==> src/rtl/display_scanout.sv <==
// rtl/display_scanout.sv - 640x480 raster scan-out with two-stage pixel pipeline and vblank-deferred buffer swap
package display_pkg;
    typedef logic [11:0] pixel_t;
endpackage

module display_scanout
    import display_pkg::*;
#(
    parameter int H_VISIBLE = 640,
    parameter int H_FRONT   = 16,
    parameter int H_SYNC    = 96,
    parameter int H_BACK    = 48,
    parameter int V_VISIBLE = 480,
    parameter int V_FRONT   = 10,
    parameter int V_SYNC    = 2,
    parameter int V_BACK    = 33
) (
    input  logic       clock,
    input  logic       reset,
    output logic [9:0] address_a_x,
    output logic [9:0] address_a_y,
    input  pixel_t     data_a,
    input  logic       swap_request,
    output logic       switch_buffer,
    output logic       swap_pending,
    output pixel_t     pixel_out,
    output logic       hsync,
    output logic       vsync,
    output logic       de,
    output logic       vblank,
    output logic       frame_start
);

    localparam int H_TOTAL = H_VISIBLE + H_FRONT + H_SYNC + H_BACK;
    localparam int V_TOTAL = V_VISIBLE + V_FRONT + V_SYNC + V_BACK;

    localparam logic [9:0] H_LAST   = 10'(H_TOTAL - 1);
    localparam logic [9:0] V_LAST   = 10'(V_TOTAL - 1);
    localparam logic [9:0] H_VIS    = 10'(H_VISIBLE);
    localparam logic [9:0] V_VIS    = 10'(V_VISIBLE);
    localparam logic [9:0] HS_START = 10'(H_VISIBLE + H_FRONT);
    localparam logic [9:0] HS_END   = 10'(H_VISIBLE + H_FRONT + H_SYNC);
    localparam logic [9:0] VS_START = 10'(V_VISIBLE + V_FRONT);
    localparam logic [9:0] VS_END   = 10'(V_VISIBLE + V_FRONT + V_SYNC);

    typedef enum logic {
        IDLE,
        PENDING
    } swap_state_t;

    logic [9:0]  h_count;
    logic [9:0]  v_count;
    logic        active;
    logic        hs_n;
    logic        vs_n;
    logic        in_vblank;
    logic        at_origin;
    logic        at_swap_point;

    logic        s1_active;
    logic        s1_hs_n;
    logic        s1_vs_n;
    logic        s1_vblank;

    swap_state_t swap_state;

    always_ff @(posedge clock) begin
        if (reset) begin
            h_count <= '0;
            v_count <= '0;
        end else if (h_count == H_LAST) begin
            h_count <= '0;
            v_count <= (v_count == V_LAST) ? 10'd0 : v_count + 10'd1;
        end else begin
            h_count <= h_count + 10'd1;
        end
    end

    always_comb begin
        active        = (h_count < H_VIS) && (v_count < V_VIS);
        hs_n          = !((h_count >= HS_START) && (h_count < HS_END));
        vs_n          = !((v_count >= VS_START) && (v_count < VS_END));
        in_vblank     = (v_count >= V_VIS);
        at_origin     = (h_count == 10'd0) && (v_count == 10'd0);
        at_swap_point = (h_count == 10'd0) && (v_count == V_VIS);
    end

    // Blanking reads park on address 0; the stale data is masked in stage 2.
    assign address_a_x = active ? h_count : 10'd0;
    assign address_a_y = active ? v_count : 10'd0;

    always_ff @(posedge clock) begin
        if (reset) begin
            s1_active <= 1'b0;
            s1_hs_n   <= 1'b1;
            s1_vs_n   <= 1'b1;
            s1_vblank <= 1'b0;
        end else begin
            s1_active <= active;
            s1_hs_n   <= hs_n;
            s1_vs_n   <= vs_n;
            s1_vblank <= in_vblank;
        end
    end

    always_ff @(posedge clock) begin
        if (reset) begin
            pixel_out <= '0;
            de        <= 1'b0;
            hsync     <= 1'b1;
            vsync     <= 1'b1;
            vblank    <= 1'b0;
        end else begin
            pixel_out <= s1_active ? data_a : '0;
            de        <= s1_active;
            hsync     <= s1_hs_n;
            vsync     <= s1_vs_n;
            vblank    <= s1_vblank;
        end
    end

    always_ff @(posedge clock) begin
        if (reset) begin
            frame_start <= 1'b0;
        end else begin
            frame_start <= at_origin;
        end
    end

    // The swap point sits at the top of vblank, so the last visible pixels
    // still in the pipeline were fetched from the old buffer.
    always_ff @(posedge clock) begin
        if (reset) begin
            swap_state    <= IDLE;
            switch_buffer <= 1'b0;
            swap_pending  <= 1'b0;
        end else begin
            switch_buffer <= 1'b0;
            if (at_swap_point) begin
                if (swap_state == PENDING || swap_request) begin
                    switch_buffer <= 1'b1;
                end
                swap_state   <= IDLE;
                swap_pending <= 1'b0;
            end else if (swap_request) begin
                swap_state   <= PENDING;
                swap_pending <= 1'b1;
            end
        end
    end

endmodule

==> config.mk <==
export PLATFORM = ihp-sg13g2
export DESIGN_NAME = display_scanout
export DESIGN_NICKNAME = d
export VERILOG_FILES = /design/src/rtl/display_scanout.sv
export SDC_FILE = /design/constraint.sdc
export NUM_CORES = 1
export LEC_CHECK = 0
export BUFFER_PORTS_ARGS = -buffer_cell sg13g2_buf_2
export CAP_MARGIN = 10
export CORE_UTILIZATION = 57
export DETAILED_ROUTE_END_ITERATION = 12
export GPL_TIMING_DRIVEN = 0
export MAX_ROUTING_LAYER = Metal4
export PLACE_DENSITY = 0.84
export SYNTH_ARGS = -nofsm -noshare
export SYNTH_HDL_FRONTEND = slang
export SYNTH_SLANG_ARGS = --single-unit
==> constraint.sdc <==
create_clock -name clock -period 3.22 [get_ports clock]
set_clock_uncertainty 0.1 [all_clocks]
set_input_delay 0.322 -clock clock [delete_from_list [all_inputs] [get_ports clock]]
set_output_delay 0.322 -clock clock [all_outputs]
set_load 0.02 [all_outputs]
==> impl_metrics.env, run 1 <==
export IMPL_fin_nets=321
export IMPL_max_vdd_ir_drop_mv=2.30
export IMPL_p_sw_w=0.000147
export IMPL_seq_area_frac_synth=0.591
export IMPL_status="finished clean"
export IMPL_swShare=0.147
export IMPL_tightest_slew_ns=0.257
export IMPL_comb_power_share=0.046
export IMPL_ys_ff_latch=43
export IMPL_grt_pass1_wl_um=10300
export IMPL_synthTopCellsByArea="dfrbpq_1 59%, and2_1 8.6%, nor2_1 5.5%, xnor2_1 3.7%, xor2_1 2.4%"
export IMPL_placed_area_um2=4390
export IMPL_die_y_um=114
export IMPL_drt_iter0_drc=81
export IMPL_rsz0062_at_grt="no"
export IMPL_antenna_found_initial=0
export IMPL_p_clk_frac=0.223
export IMPL_die_x_um=114
export IMPL_routed_via_count=1507
export IMPL_crit_arrival_ns=1.44
export IMPL_synth_top_cell_area_share=0.591
export IMPL_fin_area_um2=4550
export IMPL_cts_resized=0
export IMPL_clkLatencyLatePin_ns=0.22
export IMPL_fp_row_count=20
export IMPL_cp_required_ns=2.80
export IMPL_cts_tree="built"
export IMPL_start_util=0.599
export IMPL_yosys_area_top_type="dfrbpq_1"
export IMPL_path_class="register to output pin"
export IMPL_fin_cells=309
export IMPL_period_minus_slack_ns=1.86
export IMPL_avgSynthCellArea_um2=18.3
export IMPL_final_setup_tns_ns=0
export IMPL_cp_slowest_cell="nand4_1"
export IMPL_seq_area_um2=2110
export IMPL_drv_fanout=0
export IMPL_place_port_buffers=52
export IMPL_cts_sinks=43
export IMPL_synth_cell_types=32
export IMPL_period_share=0.578
export IMPL_cts_max_path_buffers=2
export IMPL_post_route_util=0.764
export IMPL_intPower_w=0.000852
export IMPL_grt_pass1_vias=1602
export IMPL_track_usage=0.101
export IMPL_final_cell_mix="52 x buf_2, 43 x dfrbpq_1, 43 x tiehi"
export IMPL_setup_ws_ns=1.36
export IMPL_wl_per_cell_um=20.4
export IMPL_worstHoldPathType="input port to register"
export IMPL_synthCells=195
export IMPL_ctsHoldBuffers=0
export IMPL_place_ws_ns=1.59
export IMPL_ant_nets=0
export IMPL_num_io_pins=54
export IMPL_hold_violations=0
export IMPL_postCtsSetupBuffers=0
export IMPL_route_detailed_drc=0
export IMPL_max_freq_mhz=537
export IMPL_cp_max_fo=8
export IMPL_die_area_um2=13000
export IMPL_vias_per_cell=4.88
export IMPL_grt_ovfl_total=0
export IMPL_grt_max_degree=9
export IMPL_dp_cells=295
export IMPL_crit_path_max_incr_delay_ns=0.28
export IMPL_cts_max_level=3
export IMPL_place_congestion=0.582
export IMPL_final_common_cell="buf_2"
export IMPL_final_layout_size_suffix_gt1_frac=0.220
export IMPL_ys_warn_count=1
export IMPL_setup_viol=0
export IMPL_start_kind="register"
export IMPL_power_leakage_nw=111
export IMPL_endpoint_kind="output pin"
export IMPL_multi_input_area_um2=1340
export IMPL_synth_flop_cell="dfrbpq_1"
export IMPL_slew_headroom=0.898
export IMPL_antenna_cells=0
export IMPL_syn_to_final_growth_pct=27.4
export IMPL_crit_chain="nand4_1 > nor2b_1 > and2_1 > buf_1 > buf_1 > and2_1 > buf_2"
export IMPL_nFillCells=265
export IMPL_cts_made_buffers=9
export IMPL_cts_root_buf="buf_4"
export IMPL_synth_area_um2=3570
export IMPL_dr_pass1_iters=4
export IMPL_seqPwrFrac=0.731
export IMPL_slew_viol_final=0
export IMPL_routed_wl_um=6320
export IMPL_nWellTaps=0
export IMPL_cap_violations=0
export IMPL_clk_pin_slew_ns=0.05
export IMPL_power_density_nw_per_um2=220
export IMPL_core_region_area_um2=5950
export IMPL_place_hpwl_um=5010
-- worst max-delay path, delay by kind of cell (launching register included) --
kind / cells / cell delay [ns]
buffers and inverters: 3 / 0.33
flip-flops: 1 / 0.26
AND/OR/NAND/NOR: 4 / 0.61
-- cell families after synthesis --
logic type	count (synthesis)	synth area share
DFF	43	0.591
xor gates and xnor gates	15	0.0610
other	2	0.00407
AOI/OAI and AO/OA	12	0.0336
buffers and inverters	13	0.0305
and+or+nand+nor	110	0.280
-- layer usage --
metal	GRT usage	routed length, um	up-vias
Metal5	-	0	-
Metal2	0.205	3650	638
Metal3	0.0978	2620	14
Metal1	-	-	855
Metal4	0	41	0
-- sequential cells by signal (all words and copies together), names as in the netlist --
register / cells
swap_state: 1
s1_vblank: 1
frame_start: 1
vsync: 1
hsync: 1
pixel_out: 12
v_count: 10
switch_buffer: 1
de: 1
s1_active: 1
s1_hs_n: 1
s1_vs_n: 1
h_count: 10
vblank: 1
-- worst paths after layout --
kind | startpoint | to | slack [ns] | depth (start not counted)
max | v_count[5]$_SDFFE_PP0P_ | address_a_y[1] | 1.36 | 7
min | data_a[1] | pixel_out[1]$_SDFF_PP0_ | 0.14 | 2
max reg2reg | h_count[0]$_SDFF_PP0_ | v_count[9]$_SDFFE_PP0P_ | 1.66 | 8
min reg2reg | s1_vblank$_SDFF_PP0_ | vblank$_SDFF_PP0_ | 0.16 | 1
-- synthesized netlist by cell type, drive strengths merged, types with 6 or more instances --
library cell   n
and2          34
buf            8
dfrbpq        43
nand2          9
nor2          27
nor2b          7
nor4           7
xnor2          9
xor2           6
-- power groups by stage --
stage / Clock [W] / Combinational (W) / Sequential, W
after floorplan: 0 / 0.0000207 / 0.000744
after global placement: 0 / 0.0000432 / 0.000739
after detailed placement: 0 / 0.0000450 / 0.000740
after CTS: 0.000230 / 0.0000451 / 0.000731
after global routing: 0.000250 / 0.0000507 / 0.000731
final: 0.000223 / 0.0000456 / 0.000731
-- final cells by class --
class	count	area share
buffer	8	0.0180
clock buffer	9	0.0287
clock inverter	5	0.00599
inverter	5	0.00599
multi-input combinational	137	0.294
sequential	43	0.463
tie	44	0.0703
timing repair buffer	58	0.113
-- per-stage QoR --
step	hold WS, ns	total power (W)
2_1_floorplan	0.146	0.000764
3_3_place_gp	0.150	0.000783
3_5_place_dp	0.154	0.000785
4_1_cts	0.137	0.00101
5_1_grt	0.123	0.00103
6_report	0.145	0.00100
Power figures use the tool's default switching activity.
==> run 2: changes to the inputs <==
- CORE_ASPECT_RATIO: unset -> 1.75
- CORE_UTILIZATION: 57 -> 48
- PLACE_DENSITY: 0.84 -> 0.74
- clock period: 3.22 -> 1.7 ns (I/O delays scaled with it)
==> impl_metrics.env, run 2 (synthesized netlist as in run 1, its figures left out) <==
export IMPL_status="finished clean"
export IMPL_nFillCells=369
export IMPL_hold_ws_ns=0.0898
export IMPL_dr_pass1_iters=4
export IMPL_place_congestion=0.641
export IMPL_wl_per_cell_um=20.7
export IMPL_cts_max_level=3
export IMPL_antenna_cells=0
export IMPL_cts_root_buf="buf_4"
export IMPL_slew_headroom=0.892
export IMPL_crit_path_max_incr_delay_ns=0.26
export IMPL_max_freq_mhz=631
export IMPL_route_detailed_drc=0
export IMPL_power_leakage_nw=170
export IMPL_hold_end="switch_buffer$_SDFF_PP0_"
export IMPL_path_class="register to register"
export IMPL_crit_arrival_ns=1.60
export IMPL_grt_max_degree=9
export IMPL_routed_via_count=1570
export IMPL_period_minus_slack_ns=1.58
export IMPL_p_total_w=0.00192
export IMPL_routed_wl_um=6670
export IMPL_core_region_area_um2=7100
export IMPL_rsz0062_at_grt="no"
export IMPL_period_share=0.932
export IMPL_cp_required_ns=1.71
export IMPL_slew_viol_final=0
export IMPL_fin_area_um2=4750
export IMPL_seq_area_um2=2110
export IMPL_num_io_pins=54
export IMPL_antenna_found_initial=0
export IMPL_cts_tree="built"
export IMPL_ff2ff_setup_slack_ns=0.12
export IMPL_hold_depth=4
export IMPL_cts_max_path_buffers=2
export IMPL_clkLatencyLatePin_ns=0.23
export IMPL_ant_nets=0
export IMPL_largest_register="pixel_out"
export IMPL_final_setup_tns_ns=0
export IMPL_final_common_cell="buf_2"
export IMPL_cap_violations=0
export IMPL_cts_made_buffers=9
export IMPL_die_x_um=100
export IMPL_largest_reg_flops=12
export IMPL_die_y_um=149
export IMPL_vias_per_cell=4.88
export IMPL_setup_viol=0
export IMPL_power_density_nw_per_um2=403
export IMPL_r2r_end="v_count[4]$_SDFFE_PP0P_"
export IMPL_cp_slowest_cell="dfrbpq_1"
export IMPL_reg2regPathDepth=8
export IMPL_final_cell_mix="54 x buf_2, 43 x dfrbpq_1, 43 x tiehi"
export IMPL_worstHoldPathType="input port to register"
export IMPL_drv_fanout=0
export IMPL_reg_top3="pixel_out x12, h_count x10, v_count x10"
export IMPL_nWellTaps=0
export IMPL_hp_start="swap_request"
export IMPL_fin_nets=334
export IMPL_max_vdd_ir_drop_mv=2.09
export IMPL_start_util=0.502
export IMPL_place_hpwl_um=4890
export IMPL_syn_to_final_growth_pct=33.2
export IMPL_crit_chain="nand4_1 > or4_1 > buf_4 > buf_8 > buf_1 > nor3_1 > xnor2_1 > nor2_1"
export IMPL_fp_row_count=29
export IMPL_start_kind="register"
export IMPL_clk_pin_slew_ns=0.04
export IMPL_hold_violations=0
export IMPL_cts_sinks=43
export IMPL_place_port_buffers=52
export IMPL_final_layout_size_suffix_gt1_frac=0.217
export IMPL_drt_iter0_drc=89
export IMPL_cp_max_fo=8
export IMPL_grt_pass1_wl_um=10300
export IMPL_grt_ovfl_total=0
export IMPL_grt_pass1_vias=1613
export IMPL_r2r_start="h_count[0]$_SDFF_PP0_"
export IMPL_multi_input_area_um2=1340
export IMPL_die_area_um2=14900
export IMPL_tightest_slew_ns=0.271
export IMPL_placed_area_um2=4390
export IMPL_endpoint_kind="register"
export IMPL_track_usage=0.0907
-- run 2: changes by cell type in the layout (fill, tap and decap cells not counted), sizes merged --
cell | before | now
dlygate4sd3 | 0 | 12
buf | 75 | 76
-- run 2: power by group --
part | switching [W] | internal (W)
logic | 0.0000525 | 0.0000501
registers | 0.00000859 | 0.00138
clock network | 0.000226 | 0.000203
total | 0.000287 | 0.00163
-- run 2: worst max-delay path by stage --
stage                             from                 endpoint
4_1_cts        v_count[5]$_SDFFE_PP0P_           address_a_y[1]
2_1_floorplan    h_count[0]$_SDFF_PP0_  v_count[5]$_SDFFE_PP0P_
6_report         h_count[0]$_SDFF_PP0_  v_count[4]$_SDFFE_PP0P_
3_3_place_gp     h_count[0]$_SDFF_PP0_  v_count[4]$_SDFFE_PP0P_
3_5_place_dp     h_count[0]$_SDFF_PP0_  v_count[4]$_SDFFE_PP0P_
5_1_grt          h_count[0]$_SDFF_PP0_  v_count[4]$_SDFFE_PP0P_
-- run 2: layout make-up --
| cell class | instances | share of cell area |
|---|---|---|
| clock buffers | 9 | 0.0275 |
| tie cells | 44 | 0.0672 |
| plain buffers | 8 | 0.0172 |
| repair buffers | 71 | 0.152 |
| multi-input cells | 137 | 0.281 |
| inverters | 5 | 0.00573 |
| clock inverters | 5 | 0.00573 |
| flip-flops and latches | 43 | 0.443 |
-- run 2: through the flow --
| step | utilization | cells | setup slack [ns] |
|---|---|---|---|
| 2_1_floorplan | - | 237 | 0.439 |
| 3_3_place_gp | 0.611 | 289 | 0.263 |
| 3_5_place_dp | 0.618 | 295 | 0.142 |
| 4_1_cts | 0.668 | 322 | 0.0835 |
| 5_1_grt | 0.669 | 322 | 0.00737 |
| 6_report | 0.669 | 322 | 0.116 |
-- run 2: timing repair --
action | CTS | global route
pin swaps | 1 | 1
hold buffers | 12 | 0
hold endpoints to repair | 12 | 0
setup buffers | 1 | 0
endpoints found under the setup margin | 10 | 16
gates resized for setup | 0 | 2
-- run 2: layer usage --
layer / global-route usage / part of all wire / routed length, um / up-vias
Metal1: - / - / - / 881
Metal2: 0.184 / 0.59 / 3930 / 646
Metal3: 0.0887 / 0.37 / 2470 / 43
Metal4: 0 / 0.040 / 270 / 0
Metal5: - / 0 / 0 / -
-- run 2: worst max-delay path: cells and delay by family (launching register included) --
family / cells / cell delay (ns)
flip-flops: 1 / 0.26
buffers and inverters: 3 / 0.30
AND/OR/NAND/NOR: 4 / 0.67
XOR/XNOR: 1 / 0.13
